<file path="config.mk">
export PLATFORM = ihp-sg13g2
export DESIGN_NAME = lcd_spi_decoder
export DESIGN_NICKNAME = d
export VERILOG_FILES = /design/src/rtl/lcd_spi_decoder_pkg.sv /design/src/rtl/lcd_spi_decoder_in_sync.sv /design/src/rtl/lcd_spi_decoder.sv
export SDC_FILE = /design/constraint.sdc
export NUM_CORES = 1
export LEC_CHECK = 0
export ABC_CLOCK_PERIOD_IN_PS = 2400
export CELL_PAD_IN_SITES_DETAIL_PLACEMENT = 1
export CELL_PAD_IN_SITES_GLOBAL_PLACEMENT = 2
export CORE_MARGIN = 17
export CORE_UTILIZATION = 47
export CTS_CLUSTER_SIZE = 7
export DETAILED_ROUTE_END_ITERATION = 6
export DONT_BUFFER_PORTS = 1
export PLACE_DENSITY_LB_ADDON = 0.15
export SLEW_MARGIN = 20
export SYNTH_ARGS = -nofsm -noshare
export SYNTH_HDL_FRONTEND = slang
export SYNTH_SLANG_ARGS = --single-unit
</file>
<file path="constraint.sdc">
create_clock -name CLK -period 2.4 [get_ports CLK]
set_input_delay 0.24 -clock CLK [delete_from_list [all_inputs] [get_ports CLK]]
set_output_delay 0.24 -clock CLK [all_outputs]
set_load 0.03 [all_outputs]
</file>
<file path="src/rtl/lcd_spi_decoder_pkg.sv">
// lcd_spi_pkg: shared types, LCD command opcodes and default widths for the
// LCD serial-bus decoder.
package lcd_spi_pkg;

    typedef enum logic {
        IDLE  = 1'b0,
        SHIFT = 1'b1
    } state_t;

    typedef struct packed {
        logic [7:0] data;
        logic       dc;
    } byte_rec_t;

    localparam logic [7:0] CMD_NOP     = 8'h00;
    localparam logic [7:0] CMD_INVON   = 8'h21;
    localparam logic [7:0] CMD_DISPON  = 8'h29;
    localparam logic [7:0] CMD_CASET   = 8'h2A;
    localparam logic [7:0] CMD_RASET   = 8'h2B;
    localparam logic [7:0] CMD_RAMWR   = 8'h2C;
    localparam logic [7:0] CMD_MADCTL  = 8'h36;
    localparam logic [7:0] CMD_COLMOD  = 8'h3A;
    localparam logic [7:0] CMD_FRMCTR1 = 8'hB1;

    localparam int PIDX_W_DEF = 14;
    localparam int ERRC_W_DEF = 8;

endpackage

</file>
<file path="src/rtl/lcd_spi_decoder_in_sync.sv">
// lcd_spi_in_sync: bus input sampling and SCL rise detect; LCD_DEC_SYNC_EN
// inserts a 2-flop synchronizer ahead of the sampling stage.
module lcd_spi_in_sync (
    input  logic clk,
    input  logic rst_n,
    input  logic scl,
    input  logic cs,
    input  logic dc,
    input  logic mosi,
    output logic scl_rise,
    output logic cs_s,
    output logic dc_s,
    output logic mosi_s
);
    logic [3:0] smp_d, smp_q;
    logic       scl_prev_d, scl_prev_q;
`ifdef LCD_DEC_SYNC_EN
    logic [3:0] meta_d, meta_q, sync_d, sync_q;
    always_comb begin
        meta_d = {scl, cs, dc, mosi};
        sync_d = meta_q;
        smp_d  = sync_q;
    end
    always_ff @(posedge clk or negedge rst_n) begin
        if (!rst_n) begin
            meta_q <= '0;
            sync_q <= '0;
        end else begin
            meta_q <= meta_d;
            sync_q <= sync_d;
        end
    end
`else
    always_comb smp_d = {scl, cs, dc, mosi};
`endif
    always_comb scl_prev_d = smp_q[3];
    always_ff @(posedge clk or negedge rst_n) begin
        if (!rst_n) begin
            smp_q      <= '0;
            scl_prev_q <= 1'b0;
        end else begin
            smp_q      <= smp_d;
            scl_prev_q <= scl_prev_d;
        end
    end
    assign scl_rise               = smp_q[3] & ~scl_prev_q;
    assign {cs_s, dc_s, mosi_s}   = smp_q[2:0];
endmodule

</file>
<file path="src/rtl/lcd_spi_decoder.sv">
// lcd_spi_decoder: passive LCD 4-wire serial bus decoder (bytes, DC tag,
// parameter index, frame errors). Define LCD_DEC_SYNC_EN for async inputs.
module lcd_spi_decoder
    import lcd_spi_pkg::*;
#(
    parameter int PIDX_W = PIDX_W_DEF,
    parameter int ERRC_W = ERRC_W_DEF
) (
    input  logic              CLK,
    input  logic              RST_N,
    input  logic              SCL,
    input  logic              MOSI,
    input  logic              CS,
    input  logic              DC,
    output logic [7:0]        BYTE_DATA,
    output logic              BYTE_DC,
    output logic              BYTE_VALID,
    output logic [PIDX_W-1:0] PARAM_IDX,
    output logic [7:0]        LAST_CMD,
    output logic              FRAME_ERR,
    output logic [ERRC_W-1:0] ERR_COUNT,
    output logic              BUSY
);
    logic scl_rise, cs_s, dc_s, mosi_s;

    lcd_spi_in_sync u_in_sync (
        .clk      (CLK),
        .rst_n    (RST_N),
        .scl      (SCL),
        .cs       (CS),
        .dc       (DC),
        .mosi     (MOSI),
        .scl_rise (scl_rise),
        .cs_s     (cs_s),
        .dc_s     (dc_s),
        .mosi_s   (mosi_s)
    );

    state_t            state_d, state_q;
    logic [2:0]        bit_cnt_d, bit_cnt_q;
    logic [7:0]        sr_d, sr_q;
    logic              done_d, done_q;
    byte_rec_t         done_rec_d, done_rec_q;
    logic              frame_err_d, frame_err_q;
    logic [ERRC_W-1:0] err_count_d, err_count_q;
    logic [7:0]        byte_data_d, byte_data_q;
    logic              byte_dc_d, byte_dc_q;
    logic              byte_valid_d, byte_valid_q;
    logic [PIDX_W-1:0] param_idx_d, param_idx_q;
    logic [PIDX_W-1:0] pcnt_d, pcnt_q;
    logic [7:0]        last_cmd_d, last_cmd_q;
    logic              busy_d, busy_q;

    always_comb begin
        state_d     = state_q;
        bit_cnt_d   = bit_cnt_q;
        sr_d        = sr_q;
        done_d      = 1'b0;
        done_rec_d  = done_rec_q;
        frame_err_d = 1'b0;
        err_count_d = err_count_q;
        if (state_q == IDLE) begin
            bit_cnt_d = '0;
            state_d   = cs_s ? IDLE : SHIFT;
        end else begin
            if (scl_rise) begin
                sr_d      = {sr_q[6:0], mosi_s};
                bit_cnt_d = bit_cnt_q + 3'd1;
                done_d    = (bit_cnt_q == 3'd7);
                if (done_d) begin
                    done_rec_d.data = sr_d;
                    done_rec_d.dc   = dc_s;
                end
            end
            // The frame check sees the bit count after any same-sample rise.
            if (cs_s) begin
                state_d     = IDLE;
                frame_err_d = (bit_cnt_d != 3'd0);
                if (frame_err_d && !(&err_count_q))
                    err_count_d = err_count_q + ERRC_W'(1);
                bit_cnt_d   = '0;
            end
        end
    end

    always_comb begin
        byte_valid_d = done_q;
        byte_data_d  = done_q ? done_rec_q.data : byte_data_q;
        byte_dc_d    = done_q ? done_rec_q.dc : byte_dc_q;
        param_idx_d  = !done_q ? param_idx_q : (done_rec_q.dc ? pcnt_q : '0);
        last_cmd_d   = (done_q && !done_rec_q.dc) ? done_rec_q.data : last_cmd_q;
        pcnt_d       = !done_q ? pcnt_q :
                       !done_rec_q.dc ? '0 :
                       (&pcnt_q) ? pcnt_q : pcnt_q + PIDX_W'(1);
        busy_d       = ~cs_s;
    end

    always_ff @(posedge CLK or negedge RST_N) begin
        if (!RST_N) begin
            state_q      <= IDLE;
            bit_cnt_q    <= '0;
            sr_q         <= '0;
            done_q       <= 1'b0;
            done_rec_q   <= '0;
            frame_err_q  <= 1'b0;
            err_count_q  <= '0;
            byte_data_q  <= '0;
            byte_dc_q    <= 1'b0;
            byte_valid_q <= 1'b0;
            param_idx_q  <= '0;
            pcnt_q       <= '0;
            last_cmd_q   <= '0;
            busy_q       <= 1'b0;
        end else begin
            state_q      <= state_d;
            bit_cnt_q    <= bit_cnt_d;
            sr_q         <= sr_d;
            done_q       <= done_d;
            done_rec_q   <= done_rec_d;
            frame_err_q  <= frame_err_d;
            err_count_q  <= err_count_d;
            byte_data_q  <= byte_data_d;
            byte_dc_q    <= byte_dc_d;
            byte_valid_q <= byte_valid_d;
            param_idx_q  <= param_idx_d;
            pcnt_q       <= pcnt_d;
            last_cmd_q   <= last_cmd_d;
            busy_q       <= busy_d;
        end
    end

    assign BYTE_DATA  = byte_data_q;
    assign BYTE_DC    = byte_dc_q;
    assign BYTE_VALID = byte_valid_q;
    assign PARAM_IDX  = param_idx_q;
    assign LAST_CMD   = last_cmd_q;
    assign FRAME_ERR  = frame_err_q;
    assign ERR_COUNT  = err_count_q;
    assign BUSY       = busy_q;
endmodule

</file>
<file path="ihp-sg13g2_excerpts/config.mk">
# Some lines of ihp-sg13g2/config.mk
# A value set with ?= is a default, which the design's own settings replace.
export DONT_USE_CELLS += \
sg13g2_lgcp_1 \
sg13g2_sighold \
sg13g2_slgcp_1 \
sg13g2_dfrbp_2
export IO_PLACER_V ?= Metal2
export IO_PLACER_H ?= Metal3
export CORE_MARGIN ?= 17.5
export PLACE_DENSITY ?= 0.65
export MIN_ROUTING_LAYER    ?= Metal2
export MAX_ROUTING_LAYER    ?= Metal5
</file>
<file path="ihp-sg13g2_excerpts/tech.lef">
# Some lines of ihp-sg13g2/lef/sg13g2_tech.lef
LAYER Metal2
  TYPE ROUTING ;
  DIRECTION VERTICAL ;
  PITCH 0.48 ;
  WIDTH 0.20 ;
END Metal2
LAYER Metal3
  TYPE ROUTING ;
  DIRECTION HORIZONTAL ;
  PITCH 0.42 ;
  WIDTH 0.20 ;
END Metal3
LAYER Metal4
  TYPE ROUTING ;
  DIRECTION VERTICAL ;
  PITCH 0.48 ;
  WIDTH 0.20 ;
END Metal4
LAYER Metal5
  TYPE ROUTING ;
  DIRECTION HORIZONTAL ;
  PITCH 0.42 ;
  WIDTH 0.20 ;
END Metal5
# Some lines of ihp-sg13g2/lef/sg13g2_stdcell.lef
SITE CoreSite
  CLASS CORE ;
  SIZE 0.48 BY 3.78 ;
END CoreSite
</file>
<file path="ihp-sg13g2_excerpts/setRC.tcl">
# Some lines of ihp-sg13g2/setRC.tcl
# Resistance in kohm and capacitance in pF, per um of wire. Final timing uses extracted values instead.
set_layer_rc -layer Metal2 -resistance 2.53519E-03 -capacitance 1.69121E-04
set_layer_rc -layer Metal3 -resistance 1.54329E-03 -capacitance 1.82832E-04
set_layer_rc -layer Metal4 -resistance 6.31424E-04 -capacitance 1.66454E-04
set_layer_rc -layer Metal5 -resistance 6.84051E-04 -capacitance 8.57431E-05
set_wire_rc -signal -resistance 2.07259E-03 -capacitance 1.73072E-04
set_wire_rc -clock -resistance 2.48603E-03 -capacitance 1.44812E-04
</file>
<file path="ihp-sg13g2_excerpts/cells.lib">
/* Excerpt of the cell library that the flow read, with its values unchanged. Cells: for some kinds
   of gate, the type with the most total area after synthesis (run 1). Some cells of the worst setup
   path after synthesis (run 1) are included. Delay tables are given for some arcs of that path.
   Further tables are examples, with their first few index points only. Other cells, attributes and
   tables are omitted. */
/* ihp-sg13g2/lib/sg13g2_stdcell_typ_1p20V_25C.lib */
library (sg13g2_stdcell_typ_1p20V_25C) {
  delay_model : table_lookup;
  capacitive_load_unit (1,pf);
  leakage_power_unit : "1pW";
  time_unit : "1ns";
  voltage_unit : "1V";
  input_threshold_pct_fall : 50;
  input_threshold_pct_rise : 50;
  nom_temperature : 25;
  nom_voltage : 1.2;
  output_threshold_pct_fall : 50;
  output_threshold_pct_rise : 50;
  slew_lower_threshold_pct_fall : 20;
  slew_lower_threshold_pct_rise : 20;
  slew_upper_threshold_pct_fall : 80;
  slew_upper_threshold_pct_rise : 80;
  operating_conditions (sg13g2_stdcell_typ_1p20V_25C) {
    process : 1;
    temperature : 25;
    voltage : 1.2;
  }
  power_lut_template (POWER_7x7ds1) {
    variable_1 : input_transition_time;
    variable_2 : total_output_net_capacitance;
  }
  lu_table_template (TIMING_DELAY_7x7ds1) {
    variable_1 : input_net_transition;
    variable_2 : total_output_net_capacitance;
  }
  power_lut_template (passive_POWER_7x1ds1) {
    variable_1 : input_transition_time;
  }
  cell (sg13g2_dfrbpq_1) {
    area : 48.9888;
    cell_leakage_power : 510.516;
    pin (Q) {
      direction : "output";
      function : "IQ";
      timing () {
        related_pin : "CLK";
        timing_sense : non_unate;
        timing_type : rising_edge;
        cell_rise (TIMING_DELAY_7x7ds1) {
          index_1 ("0.0186, 0.0966, 0.174, 0.3294, 0.6408, 1.263, 2.5074");
          index_2 ("0.001, 0.0234, 0.039, 0.0648, 0.108, 0.18, 0.3");
          values ( \
            "0.156312, 0.221556, 0.264872, 0.336742, 0.456284, 0.655461, 0.98727", \
            "0.193883, 0.259702, 0.303134, 0.374646, 0.494267, 0.693571, 1.02603", \
            "0.219552, 0.28525, 0.328671, 0.400172, 0.519756, 0.718981, 1.05283", \
            "0.258003, 0.323679, 0.367198, 0.438686, 0.558207, 0.75734, 1.0894", \
            "0.313349, 0.378983, 0.422406, 0.494019, 0.613563, 0.812697, 1.14462", \
            "0.389671, 0.455303, 0.498808, 0.570266, 0.689911, 0.889149, 1.22102", \
            "0.492522, 0.55849, 0.601935, 0.673454, 0.793027, 0.992345, 1.32417" \
          );
        }
      }
    }
    pin (CLK) {
      direction : "input";
      capacitance : 0.00276968;
      rise_capacitance : 0.00296935;
      fall_capacitance : 0.00253673;
      internal_power () {
        rise_power (passive_POWER_7x1ds1) {
          index_1 ("0.0186, 0.0966, 0.174");
          values ( \
            "0.0110468, 0.0106605, 0.0106869" \
          );
        }
      }
    }
    pin (D) {
      direction : "input";
      capacitance : 0.00141962;
      rise_capacitance : 0.00140953;
      fall_capacitance : 0.00142972;
    }
    pin (RESET_B) {
      direction : "input";
      capacitance : 0.00508666;
      rise_capacitance : 0.00509659;
      fall_capacitance : 0.00507838;
    }
    ff (IQ,IQN) {
      clear : "RESET_B'";
      clocked_on : "CLK";
      next_state : "D";
    }
  }
  cell (sg13g2_inv_1) {
    area : 5.4432;
    cell_leakage_power : 63.0032;
    pin (Y) {
      direction : "output";
      function : "!(A)";
    }
    pin (A) {
      direction : "input";
      capacitance : 0.00286745;
      rise_capacitance : 0.0029192;
      fall_capacitance : 0.00281571;
    }
  }
  cell (sg13g2_mux2_1) {
    area : 18.144;
    cell_leakage_power : 246.339;
    pin (X) {
      direction : "output";
      function : "(!S*A0)+(S*A1)";
      internal_power () {
        related_pin : "S";
        rise_power (POWER_7x7ds1) {
          index_1 ("0.0186, 0.0966, 0.174");
          index_2 ("0.001, 0.0234");
          values ( \
            "0.00907677, 0.00945737", \
            "0.00898543, 0.00934673", \
            "0.00895423, 0.00924473" \
          );
        }
      }
    }
    pin (A0) {
      direction : "input";
      capacitance : 0.00278055;
      rise_capacitance : 0.00282301;
      fall_capacitance : 0.00273808;
    }
    pin (A1) {
      direction : "input";
      capacitance : 0.00288461;
      rise_capacitance : 0.0029269;
      fall_capacitance : 0.00284232;
    }
    pin (S) {
      direction : "input";
      capacitance : 0.00505031;
      rise_capacitance : 0.00509659;
      fall_capacitance : 0.00500403;
    }
  }
  cell (sg13g2_nand3_1) {
    area : 9.072;
    cell_leakage_power : 87.1848;
    pin (Y) {
      direction : "output";
      function : "!(A*B*C)";
    }
    pin (A) {
      direction : "input";
      capacitance : 0.00287977;
      rise_capacitance : 0.00291574;
      fall_capacitance : 0.0028438;
    }
    pin (B) {
      direction : "input";
      capacitance : 0.00300949;
      rise_capacitance : 0.00311491;
      fall_capacitance : 0.00290407;
    }
    pin (C) {
      direction : "input";
      capacitance : 0.00297917;
      rise_capacitance : 0.00310025;
      fall_capacitance : 0.00285809;
    }
  }
  cell (sg13g2_nor2_1) {
    area : 7.2576;
    pin (Y) {
      direction : "output";
      function : "!(A+B)";
      timing () {
        related_pin : "B";
        timing_sense : negative_unate;
        timing_type : combinational;
        cell_fall (TIMING_DELAY_7x7ds1) {
          index_1 ("0.0186, 0.0966, 0.174, 0.3294, 0.6408, 1.263, 2.5074");
          index_2 ("0.001, 0.0234, 0.039, 0.0648, 0.108, 0.18, 0.3");
          values ( \
            "0.0219387, 0.0737406, 0.108211, 0.165142, 0.260506, 0.419373, 0.68405", \
            "0.0431965, 0.119781, 0.157191, 0.215366, 0.310773, 0.469518, 0.734276", \
            "0.0545436, 0.154157, 0.198188, 0.261703, 0.359724, 0.518755, 0.783124", \
            "0.0688692, 0.205559, 0.262306, 0.339533, 0.449556, 0.615191, 0.880689", \
            "0.0873237, 0.280785, 0.358076, 0.459941, 0.597672, 0.790102, 1.0737", \
            "0.10902, 0.384406, 0.495475, 0.63532, 0.822689, 1.06863, 1.40788", \
            "0.131103, 0.515321, 0.67762, 0.882984, 1.14255, 1.48329, 1.92656" \
          );
        }
      }
    }
    pin (A) {
      direction : "input";
      capacitance : 0.00304068;
      rise_capacitance : 0.00301218;
      fall_capacitance : 0.00306918;
    }
    pin (B) {
      direction : "input";
      capacitance : 0.00291906;
      rise_capacitance : 0.00299277;
      fall_capacitance : 0.00284534;
    }
  }
  cell (sg13g2_o21ai_1) {
    area : 9.072;
    cell_leakage_power : 126.64;
    pin (Y) {
      direction : "output";
      function : "!((A1+A2)*B1)";
    }
    pin (A1) {
      direction : "input";
      capacitance : 0.00337155;
      rise_capacitance : 0.00346418;
      fall_capacitance : 0.00327892;
    }
    pin (A2) {
      direction : "input";
      capacitance : 0.0033406;
      rise_capacitance : 0.00352754;
      fall_capacitance : 0.00315366;
    }
    pin (B1) {
      direction : "input";
      capacitance : 0.00320963;
      rise_capacitance : 0.00329962;
      fall_capacitance : 0.00311964;
    }
  }
}
</file>
**Word level (Yosys, flattened, before mapping)**

Index checks and enable logic that the tools add are counted.
Widths: inputs -> output; s select.

- Logic and storage cells: 48
- Memories kept: 0
- Input bits: 6
- Bits in latches: 0
- Register bits after elaboration: 82
- ROM bits: 0
- Memory bits (writable): 0

- Shift operators: 0
- Equal/unequal tests: 2
- Multipliers: 0
- Add/sub/neg operators: 3
- Multiplexer cells: 12
- Div/mod/pow operators: 0
- Magnitude comparators: 0
- Bitwise logic cells: 3
- Reductions and logical operators: 11

Operators by type and width:

| cell | number |
|---|---|
| $mux 14 | 3 |
| $add 14x1->14 const B | 1 |
| $reduce_and 14->1 | 1 |
| $mux 3 | 4 |
| $add 8x1->8 const B | 1 |
| $reduce_and 8->1 | 1 |
| $reduce_and 3->1 | 2 |
| $mux 1 | 5 |
| $reduce_and 2->1 | 2 |
| $add 3x1->3 const B | 1 |
| $eq 3x3->1 const B | 1 |
| $reduce_bool 3->1 | 1 |
| $logic_and 1x1->1 | 2 |
| $logic_not 1->1 | 2 |
| $ne 2x2->1 const B | 1 |
| $not 1->1 | 2 |
| $and 1x1->1 | 1 |

**Logic depth before layout (Yosys ltp)**

Gate-level depths: netlist (run 1).

- Depth after elaboration: 7
- Depth in mapped cells: 6
- Mapped depth without buffers: 5

**Hierarchy**

Synthesis (run 1) repeated with hierarchy kept, for this count alone.

- Cell total of the unflattened synthesis: 287
- Area total of the unflattened synthesis: 6,185.1 um^2

Modules (own cells, without submodules):

| module | area each (um^2) | sequential area each (um^2) | cells an instance | instances |
|---|---|---|---|---|
| lcd_spi_decoder | 5,927.5 | 3,723.1 | 281 | 1 |
| lcd_spi_in_sync | 257.6 | 244.9 | 6 | 1 |

**Least setup slack after synthesis (run 1)**

No wires, ideal clock.

- Path kind: reg-to-reg
- From: register pcnt_q[0]
- To: register pcnt_q[10]
- Setup time: 0.124 ns
- Setup slack: 1.327 ns
- Period minus slack after synthesis: 1.073 ns
- Cell stages (with the launch flop): 6
- Data arrival time: 0.949 ns
- Cells stage by stage: dfrbpq_1 and4_1 nand4_1 nor4_2 xnor2_1 nor2_1

- Word-level cells in the longest chain between the ends: 3
- Elaborated cells between the ends (all ways): 6

Ends and longest elaborated chain:

| what | line | RTL |
|---|---|---|
| from (decl) | lcd_spi_decoder.sv:50 | `logic [PIDX_W-1:0] pcnt_d, pcnt_q;` |
| from (signal assigned) | lcd_spi_decoder.sv:126 | `pcnt_q <= pcnt_d;` |
| $add 14x1->14 / $reduce_and 14->1 (equally long branches) | lcd_spi_decoder.sv:94 | `(&pcnt_q) ? pcnt_q : pcnt_q + PIDX_W'(1);` |
| $mux 14 / $ne 2x2->1 (equally long branches) | n/a |  |
| $mux 14 / $reduce_and 2->1 (equally long branches) | n/a |  |

Parallel ways exist; a longest one is shown, timed or not. The select of a mux whose other input is x is not followed.
A chain may end at the register's enable or synchronous reset.

**Final worst setup path (run 1)**

- From: register done_rec_q[0] (netlist name)
- To: register pcnt_q[4]

- Word-level cells in the longest chain between the ends: 2
- Elaborated cells between the ends (all ways): 3

Ends and longest elaborated chain:

| what | line | RTL |
|---|---|---|
| from (decl) | lcd_spi_decoder.sv:43 | `byte_rec_t done_rec_d, done_rec_q;` |
| from (signal assigned) | lcd_spi_decoder.sv:119 | `done_rec_q <= done_rec_d;` |
| $ne 2x2->1 (no line) | n/a |  |
| $reduce_and 2->1 (no line) | n/a |  |

Parallel ways exist; a longest one is shown, timed or not.

**Use of the excerpt's cells after synthesis (run 1)**

Cells by type:

| cell type | number | area of all instances (um^2) |
|---|---|---|
| dfrbpq_1 | 81 | 3,968.1 |
| mux2_1 | 34 | 616.9 |
| nand3_1 | 20 | 181.4 |
| o21ai_1 | 20 | 181.4 |
| inv_1 | 24 | 130.6 |
| nor2_1 | 17 | 123.4 |
| other types (19) | 76 | 832.8 |
| all cells | 272 | 6,034.7 |

**Cell delays on the worst setup path before layout (run 1)**

No wires, ideal clock.

- Path kind: reg-to-reg
- Launch clock arrival: 0.0000 ns

Arc by arc:

| cell type | arc | transitions | input transition (ns) | load (pF) | cell delay (ns) | arrival at the output (ns) |
|---|---|---|---|---|---|---|
| dfrbpq_1 | CLK to Q | rise to rise | 0.0000 | 0.0242 | 0.2147 | 0.2147 |
| and4_1 | B to X | rise to rise | 0.1064 | 0.0093 | 0.1910 | 0.4057 |
| nand4_1 | D to Y | rise to fall | 0.0635 | 0.0170 | 0.2264 | 0.6321 |
| nor4_2 | C to Y | fall to rise | 0.2205 | 0.0051 | 0.1643 | 0.7964 |
| xnor2_1 | B to Y | rise to rise | 0.1264 | 0.0030 | 0.1146 | 0.9110 |
| nor2_1 | B to Y | rise to fall | 0.0728 | 0.0014 | 0.0380 | 0.9490 |

- Data arrival time: 0.9490 ns
- Data required time: 2.2762 ns
- Setup slack: 1.3272 ns

==> results of run 1 <==
[logic make-up after synthesis]
group | count (synthesis)
xor gates and xnor gates | 16
AOI/OAI and AO/OA | 24
buffers and inverters | 35
DFF | 81
and+or+nand+nor | 82
muxes | 34
[registers in the layout, summed over array words and instances, names as in the netlist, 3 cells and up]
signal	count
ERR_COUNT	8
pcnt_q	14
LAST_CMD	8
u_in_sync.smp_q	4
BYTE_DATA	8
bit_cnt_q	3
sr_q	7
done_rec_q	9
PARAM_IDX	14
[power by group]
group	internal, mW	switching [mW]	total, mW
logic	0.0434	0.0231	0.0665
clock network	0.521	0.358	0.879
registers	1.94	0.0797	2.02
total	2.50	0.461	2.96
[cell type report]
| cell class | count | area, sq um |
|---|---|---|
| Clock buffer | 17 | 391.9 |
| Clock inverter | 15 | 81.65 |
| Fill cell | 731 | 5764 |
| Inverter | 24 | 130.6 |
| Multi-Input combinational cell | 156 | 1853 |
| Sequential cell | 81 | 3968 |
| Timing Repair Buffer | 18 | 176.0 |
[per-layer routing]
layer   global-route usage  wire length, microns  vias up
Metal3             0.09511                  3959        2
Metal1                   -                     -     1057
Metal2              0.1446                  4766      916
Metal5                   0                     0        -
Metal4                   0                    10        0
[timing repair]
item / in CTS / in global routing
hold endpoints to repair: 4 / 3
hold buffers: 4 / 1
setup buffers: 0 / 0
[cells in the final DEF (no fill, tap or decap), drive strengths merged, types with 5 or more instances in the layout]
cell	synthesis	layout
buf	11	30
dfrbpq	81	81
dlygate4sd3	0	5
inv	24	39
mux2	34	34
nand2	10	10
nand3	20	20
nand4	8	8
nor2	17	17
nor3	9	9
o21ai	20	20
xnor2	9	9
xor2	7	7
[how the worst max path moves through the flow]
stage	cells past startpoint	start	end	slack, ns
2_1_floorplan	5	pcnt_q[0]$_DFFE_PN0P_	pcnt_q[10]$_DFFE_PN0P_	1.33
3_3_place_gp	6	done_rec_q[0]$_DFFE_PN0P_	pcnt_q[4]$_DFFE_PN0P_	1.08
3_5_place_dp	5	u_in_sync.smp_q[3]$_DFF_PN0_	done_rec_q[7]$_DFFE_PN0P_	1.08
4_1_cts	6	byte_valid_d$_DFF_PN0_	PARAM_IDX[9]$_DFFE_PN0P_	1.07
5_1_grt	6	byte_valid_d$_DFF_PN0_	PARAM_IDX[9]$_DFFE_PN0P_	0.94
6_report	6	done_rec_q[0]$_DFFE_PN0P_	pcnt_q[4]$_DFFE_PN0P_	1.10
==> run metrics, run 1 <==
setup ws final=1.095 ns; initial antenna violation count=0; first-pass GRT wire length=14020 microns; Residual DRC=0; Yosys reg bits=slightly above 80; core area=0.01237 sq mm; number of max-cap violations=0; largest family of logic cells by synthesized area=simple AND/OR/NAND/NOR gates; Vias=~2000; pins over their fanout limit=1; Cell Chain, Critical Path=buf_1, nand4_1, nor4_2, nand3b_1, xor2_1, nor2_1; CTS Sinks=81; Starting Density=0.4880; die height=147.3 microns; io pins=48; CTS buffer count=17; placed cell count=274; routed wire length=8736 microns; cells on worst reg2reg path=6; Hold WC Path Type=primary input to async pin; Max Fclk=766.5 MHz; GRT Total Usage=0.05852; worst path bufs/invs=1; Crit Path Class=flop to flop; Setup violations, final=0; Critical Path Slowest Stage Cell=nor4_2; Die Area=0.02170 sq mm; simple-gate share of the synthesized area=0.1293; Finished Core Util=0.5338; mux cell area share after synthesis=0.1022; Port Buffers=0; xor/xnor cell area share of the yosys netlist=0.03848; placed instance area=0.006046 sq mm; routed length per instance=28.09 microns; fin area=~0.0066 sq mm; overall power=a little under 3 mW; ratio of cells with drive above 1 in the final layout=0.06752; Worst Skew=0.005000 ns; mapped cell area=0.006035 sq mm; Final Non-Filler Cells=311; register area share after synthesis=0.6576; Req. time, crit path=roughly 2.6 ns; pin count of the biggest net entering global routing=roughly 80; Netlist cell types=25; grt ovf=0; Post-synth top cells=dfrbpq_1 (81), mux2_1 (34), inv_1 (24); crit-path leading delay family=simple AND/OR/NAND/NOR gates; Yosys top cell area share=0.6576; arrival time at the worst endpoint=1.51 ns; status=finished, violations left; post-DP HPWL=5992 microns; violated checks=fanout limit; Hold Slack=0.01524 ns; Skew-Pair Late Insertion Delay=0.33 ns; reg2reg start=done_rec_q[0]$_DFFE_PN0P_; Max-slew headroom=0.8324; total negative slack=0 ns; crit start category=flop; Leak=374.9 nW; Main synth FF type=dfrbpq_1; Synth Net Count=278; CTS clk-pin slew, worst paths=0.03 ns; Fin. Hold Viols=0; Final nets=304; synth top area cells=dfrbpq_1 (66%), mux2_1 (10%), nand3_1 (3.0%); complex-gate fraction of the synthesized area=0.03698; VDD IR max=0.003146 V; kind of end point of the critical path=flop; Slew Viols, Final=0; CTS tree=done; Clock Path Buffers=2; reg-to-reg endpoint=pcnt_q[4]$_DFFE_PN0P_; reg2reg setup slack=1.10 ns; DRT Pass-1 Iters=4; post-cts sizing count=0; Place WS=1.078 ns; Root Buffer=buf_4; slowest stage delay, CP=0.26 ns; Worst-Margin Slew=0.4203 ns; Synth warnings=1; top-count cell post-synth=dfrbpq_1; Final Wtd Congestion=0.4959; Site Rows=29; vias in the first global route=2164; cells after synthesis=272; RSZ-0062 raised after global routing=no; H-tree levels=4; Tcrit/Tclk final=0.5436; area leader, netlist=dfrbpq_1; CP Max Fanout=8; antenna-violating nets left=0; num tapcells=0; average vias per placed instance=6.350; Die Wd=147.3 microns; Mapped Avg Cell Area=22.19 sq um; Ant. Diodes=0; DR iter-0 viols=65; area growth from synthesis to layout=9.381%; Tmin final=1.305 ns; pwr/cell area=between 400 and 500 mW/mm^2
(Power assumes the default switching activity.)
==> run 2: changes to the inputs <==
ABC_CLOCK_PERIOD_IN_PS = 1300   (was 2400)
CORE_UTILIZATION = 43   (was 47)
clock period = 1.3 ns   (was 2.4 ns; I/O delays follow)
==> run metrics, run 2 (same netlist as run 1, synthesis figures left out) <==
status=finished, violations left (unchanged); violated checks=fanout limit (unchanged); Fin. Hold Viols=0 (unchanged); DRT Pass-1 Iters=4 (unchanged); total negative slack=0 ns (unchanged); DR iter-0 viols=96 (was 65); GRT Max-Usage Layer=Metal2 (unchanged); Final Wtd Congestion=0.4730 (was 0.4959); Final Non-Filler Cells=329 (was 311); crit start category=flop (unchanged); Leak=427.1 nW (was 374.9 nW); vias in the first global route=2291 (was 2164); Skew-Pair Late Insertion Delay=0.33 ns (about the same); Starting Density=0.4507 (was 0.4880); arrival time at the worst endpoint=1.38 ns (was 1.51 ns); core area=0.01339 sq mm (was 0.01237 sq mm); Req. time, crit path=1.52 ns (was 2.61 ns); pins over their fanout limit=3 (was 1); Max-slew headroom=0.6813 (was 0.8324); num tapcells=0 (unchanged); initial antenna violation count=0 (unchanged); Hold Slack=0.1884 ns (was 0.01524 ns); Port Buffers=0 (unchanged); Tmin final=1.167 ns (was 1.305 ns); Crit Path Class=flop to flop (unchanged); Worst-Margin Slew=0.7992 ns (was 0.4203 ns); Metal2 usage=0.1507 (was 0.1446); Root Buffer=buf_4 (unchanged); CTS buffer count=17 (unchanged); Ant. Diodes=0 (unchanged); grt ovf=0 (unchanged); average vias per placed instance=6.204 (was 6.350); post-DP HPWL=6021 microns (was 5992 microns); Cell Chain, Critical Path=and4_1, nand4_1, buf_1, nor3_1, xnor2_1, nor2_1 (was buf_1, nand4_1, nor4_2, nand3b_1, xor2_1, nor2_1); RSZ-0062 raised after global routing=no (unchanged); pwr/cell area=815.3 mW/mm^2 (was 448.7 mW/mm^2); Metal4 Usage GRT=0 (unchanged); placed cell count=290 (was 274); Die Area=0.02325 sq mm (was 0.02170 sq mm); Fill cells=808 (was 731); VDD IR max=0.005872 V (was 0.003146 V); Residual DRC=0 (unchanged); area of the multi-input gates=0.001860 sq mm (was 0.001853 sq mm); io pins=48 (unchanged); most common cell after layout, fill and taps aside=dfrbpq_1 (unchanged); CTS clk-pin slew, worst paths=0.03 ns (about the same); area growth from synthesis to layout=12.72% (was 9.381%); Worst Skew=0.004215 ns (was 0.005000 ns); slowest stage delay, CP=0.25 ns (was 0.26 ns); CTS Sinks=81 (unchanged); Tcrit/Tclk final=0.8976 (was 0.5436); Clock Path Buffers=2 (unchanged); antenna-violating nets left=0 (unchanged); commonest non-fill, non-tap cells in the layout=dfrbpq_1 (81), inv_1 (39), mux2_1 (34) (unchanged); Critical Path Slowest Stage Cell=dfrbpq_1 (was nor4_2); routed length per instance=27.90 microns (was 28.09 microns); Hold WC Path Type=primary input to flop (was primary input to async pin); ratio of cells with drive above 1 in the final layout=0.07295 (was 0.06752); reg2reg setup slack=0.13 ns (was 1.10 ns); first-pass GRT wire length=15120 microns (was 14020 microns); FF+latch area=0.003968 sq mm (unchanged); Setup Fix Bufs, Post-CTS=0 (unchanged); Site Rows=30 (was 29); Vias=2041 (was 1975); Final nets=322 (was 304); pin count of the biggest net entering global routing=82 (unchanged); Metal4 WL post-DR=52 microns (was 10 microns); kind of end point of the critical path=flop (unchanged); Metal3 WL post-DR=4064 microns (was 3959 microns); Max Fclk=857.0 MHz (was 766.5 MHz); H-tree levels=4 (unchanged); number of max-cap violations=0 (unchanged); Die Wd=152.5 microns (was 147.3 microns); Setup violations, final=0 (unchanged); CTS tree=done (unchanged); CP Max Fanout=8 (unchanged); Slew Viols, Final=0 (unchanged); overall power=5.546 mW (was 2.962 mW); GRT Metal3 Usage=0.08712 (was 0.09511); GRT Total Usage=0.05752 (was 0.05852); routed wire length=9178 microns (was 8736 microns); Metal2 wire length=5061 microns (was 4766 microns); die height=152.5 microns (was 147.3 microns)
[run 2: changes by cell type in the layout (fill, tap and decap cells not counted)]
cell,previous run,this run
buf_16,0,1
buf_1,13,28
nor3_1,9,8
dlygate4sd3_1,5,6
buf_8,16,17
nor3_2,0,1
[run 2: final timing paths]
path | depth (start not counted) | from | endpoint
worst max-delay path | 6 | pcnt_q[0]$_DFFE_PN0P_ | pcnt_q[8]$_DFFE_PN0P_
worst min-delay path | 1 | MOSI | u_in_sync.smp_q[0]$_DFF_PN0_
worst max register to register | 6 | pcnt_q[0]$_DFFE_PN0P_ | pcnt_q[8]$_DFFE_PN0P_
worst min register to register | 0 | u_in_sync.smp_q[3]$_DFF_PN0_ | u_in_sync.scl_prev_q$_DFF_PN0_
max in group asynchronous | 1 | RST_N | LAST_CMD[6]$_DFFE_PN0P_
min in group asynchronous | 2 | RST_N | ERR_COUNT[2]$_DFFE_PN0P_
[run 2: per-stage QoR]
| step | worst slack (ns) | instance area [sq um] | utilization |
|---|---|---|---|
| 2_1_floorplan | 0.2272 | 6035 | - |
| 3_3_place_gp | 0.1597 | 6178 | 0.4614 |
| 3_5_place_dp | 0.1307 | 6178 | 0.4614 |
| 4_1_cts | 0.1220 | 6717 | 0.5016 |
| 5_1_grt | 0.01503 | 6802 | 0.5080 |
| 6_report | 0.1331 | 6802 | 0.5080 |
[run 2: timing repair]
item,4_1_cts,5_1_grt
gates resized for setup,0,1
hold endpoints to repair,85,29
setup endpoints to repair,0,1
hold buffers,4,3
[run 2: critical path: cells and delay by family (launching register included)]
family | cells | cell delay (ns)
buf+inv | 1 | 0.15
flops | 1 | 0.25
xor+xnor | 1 | 0.12
simple gates | 4 | 0.53
[run 2: final cells by class]
type	instances	area share
sequential	81	0.5834
inverter	24	0.01921
multi-input combinational	156	0.2734
clock inverter	15	0.01200
timing repair buffer	36	0.05441
clock buffer	17	0.05762
[run 2: report_power, final]
part / switching, mW / internal [mW] / total [mW]
Clock: 0.674 / 0.962 / 1.64
Sequential: 0.0619 / 3.57 / 3.64
Combinational: 0.167 / 0.107 / 0.274
[run 2: per-layer routing]
layer | up-vias | share of wire
Metal4 | 0 | 0.0057
Metal3 | 6 | 0.44
Metal5 | - | 0
Metal2 | 941 | 0.55
Metal1 | 1094 | -
==> run 3: changes to the inputs <==
RECOVER_POWER = 100   (was default)
==> run metrics, run 3 (same netlist as run 1, synthesis figures left out) <==
crit start category=flop (unchanged); Vias=2041 (unchanged); violated checks=fanout limit (unchanged); Final Wtd Congestion=0.4730 (unchanged); Max Fclk=859.3 MHz (was 857.0 MHz); Clock Path Buffers=2 (unchanged); commonest non-fill, non-tap cells in the layout=dfrbpq_1 (81), inv_1 (39), mux2_1 (34) (unchanged); routed length per instance=27.83 microns (was 27.90 microns); Setup violations, final=0 (unchanged); Fill cells=812 (was 808); GRT Total Usage=0.05752 (unchanged); CTS buffer count=17 (unchanged); ratio of cells with drive above 1 in the final layout=0.06687 (was 0.07295); CTS clk-pin slew, worst paths=0.03 ns (about the same); Slew Viols, Final=0 (unchanged); total negative slack=0 ns (unchanged); core area=0.01339 sq mm (unchanged); Fin. Hold Viols=0 (unchanged); pins over their fanout limit=3 (unchanged); Metal3 WL post-DR=4048 microns (was 4064 microns); Site Rows=30 (unchanged); Die Wd=152.5 microns (unchanged); Metal4 WL post-DR=37 microns (was 52 microns); pwr/cell area=822.0 mW/mm^2 (was 815.3 mW/mm^2); Leak=429.4 nW (was 427.1 nW); Hold WC Path Type=primary input to flop (unchanged); kind of end point of the critical path=flop (unchanged); CTS Sinks=81 (unchanged); Tmin final=1.164 ns (was 1.167 ns); Metal2 wire length=5069 microns (was 5061 microns); status=finished, violations left (unchanged); Final Non-Filler Cells=329 (unchanged); Port Buffers=0 (unchanged); post-DP HPWL=6021 microns (unchanged); area growth from synthesis to layout=11.64% (was 12.72%); Max-slew headroom=0.6838 (was 0.6813); VDD IR max=0.005873 V (was 0.005872 V); routed wire length=9155 microns (was 9178 microns); Residual DRC=0 (unchanged); average vias per placed instance=6.204 (unchanged); initial antenna violation count=0 (unchanged); Tcrit/Tclk final=0.8952 (was 0.8976); die height=152.5 microns (unchanged); pin count of the biggest net entering global routing=82 (unchanged); Req. time, crit path=1.52 ns (about the same); first-pass GRT wire length=15120 microns (unchanged); arrival time at the worst endpoint=1.38 ns (about the same); Worst-Margin Slew=0.7928 ns (was 0.7992 ns); Setup Fix Bufs, Post-CTS=0 (unchanged); CTS tree=done (unchanged); Skew-Pair Late Insertion Delay=0.33 ns (about the same); most common cell after layout, fill and taps aside=dfrbpq_1 (unchanged); io pins=48 (unchanged); antenna-violating nets left=0 (unchanged); DR iter-0 viols=96 (unchanged); num tapcells=0 (unchanged); placed cell count=290 (unchanged); number of max-cap violations=0 (unchanged); Worst Skew=0.003969 ns (was 0.004215 ns); Crit Path Class=flop to flop (unchanged); CP Max Fanout=8 (unchanged); Ant. Diodes=0 (unchanged); Root Buffer=buf_4 (unchanged); Final nets=322 (unchanged); H-tree levels=4 (unchanged); grt ovf=0 (unchanged); Starting Density=0.4507 (unchanged); vias in the first global route=2291 (unchanged); Die Area=0.02325 sq mm (unchanged); RSZ-0062 raised after global routing=no (unchanged); DRT Pass-1 Iters=4 (unchanged)
==> run 3: area by class of cell <==
cell class	count	area (sq um)	share of cell area
Sequential cell	81	3968	0.5890
Multi-Input combinational cell	156	1845	0.2739
Clock buffer	17	391.9	0.05817
Timing Repair Buffer	36	319.3	0.04740
Inverter	24	130.6	0.01939
Clock inverter	15	81.65	0.01212
==> run 3: stage by stage <==
| stage | instance area [sq um] | util | power [mW] | setup WS (ns) | hold slack (ns) |
|---|---|---|---|---|---|
| global route | 6737 | 0.5031 | 5.743 | 0.01503 | 0.1535 |
| finish | 6737 | 0.5031 | 5.537 | 0.1363 | 0.1878 |
| detailed placement | 6178 | 0.4614 | 3.898 | 0.1307 | 0.1624 |
| CTS | 6717 | 0.5016 | 5.556 | 0.1220 | -0.09066 |
| floorplan | 6035 | - | 3.827 | 0.2272 | 0.1622 |
| global placement | 6178 | 0.4614 | 3.892 | 0.1597 | 0.1624 |
==> run 3: worst paths after layout <==
check | startpoint | end | slack [ns] | depth (start not counted)
worst max-delay path | pcnt_q[0]$_DFFE_PN0P_ | pcnt_q[8]$_DFFE_PN0P_ | 0.14 | 6
worst min-delay path | SCL | u_in_sync.smp_q[3]$_DFF_PN0_ | 0.19 | 1
worst max register to register | pcnt_q[0]$_DFFE_PN0P_ | pcnt_q[8]$_DFFE_PN0P_ | 0.14 | 6
worst min register to register | u_in_sync.smp_q[3]$_DFF_PN0_ | u_in_sync.scl_prev_q$_DFF_PN0_ | 0.21 | 0
max in group asynchronous | RST_N | LAST_CMD[6]$_DFFE_PN0P_ | 0.28 | 1
min in group asynchronous | RST_N | ERR_COUNT[2]$_DFFE_PN0P_ | 0.98 | 2
==> run 3: power by group <==
| group | switching, mW | total [mW] | internal, mW |
|---|---|---|---|
| combinational | 0.164 | 0.265 | 0.101 |
| sequential | 0.0617 | 3.64 | 3.57 |
| clock | 0.674 | 1.64 | 0.962 |
| total | 0.900 | 5.54 | 4.64 |
==> run 3: routing by layer <==
layer | up-vias | global-route usage | share of wire
Metal2 | 944 | 0.1507 | 0.55
Metal5 | - | 0 | 0
Metal1 | 1093 | - | -
Metal3 | 4 | 0.08712 | 0.44
Metal4 | 0 | 0 | 0.0040
==> run 3: what timing repair did <==
item,CTS,global route
resized for setup,0,1
hold endpoints to repair,85,29
hold buffers,4,3
setup endpoints to repair,0,1
==> run 3: worst max-delay path, stage by stage, from the launching register on <==
cell	delay, ns
dfrbpq_1	0.25
and4_1	0.21
nand4_1	0.13
buf_1	0.15
nor3_1	0.15
xnor2_1	0.12
nor2_1	0.04
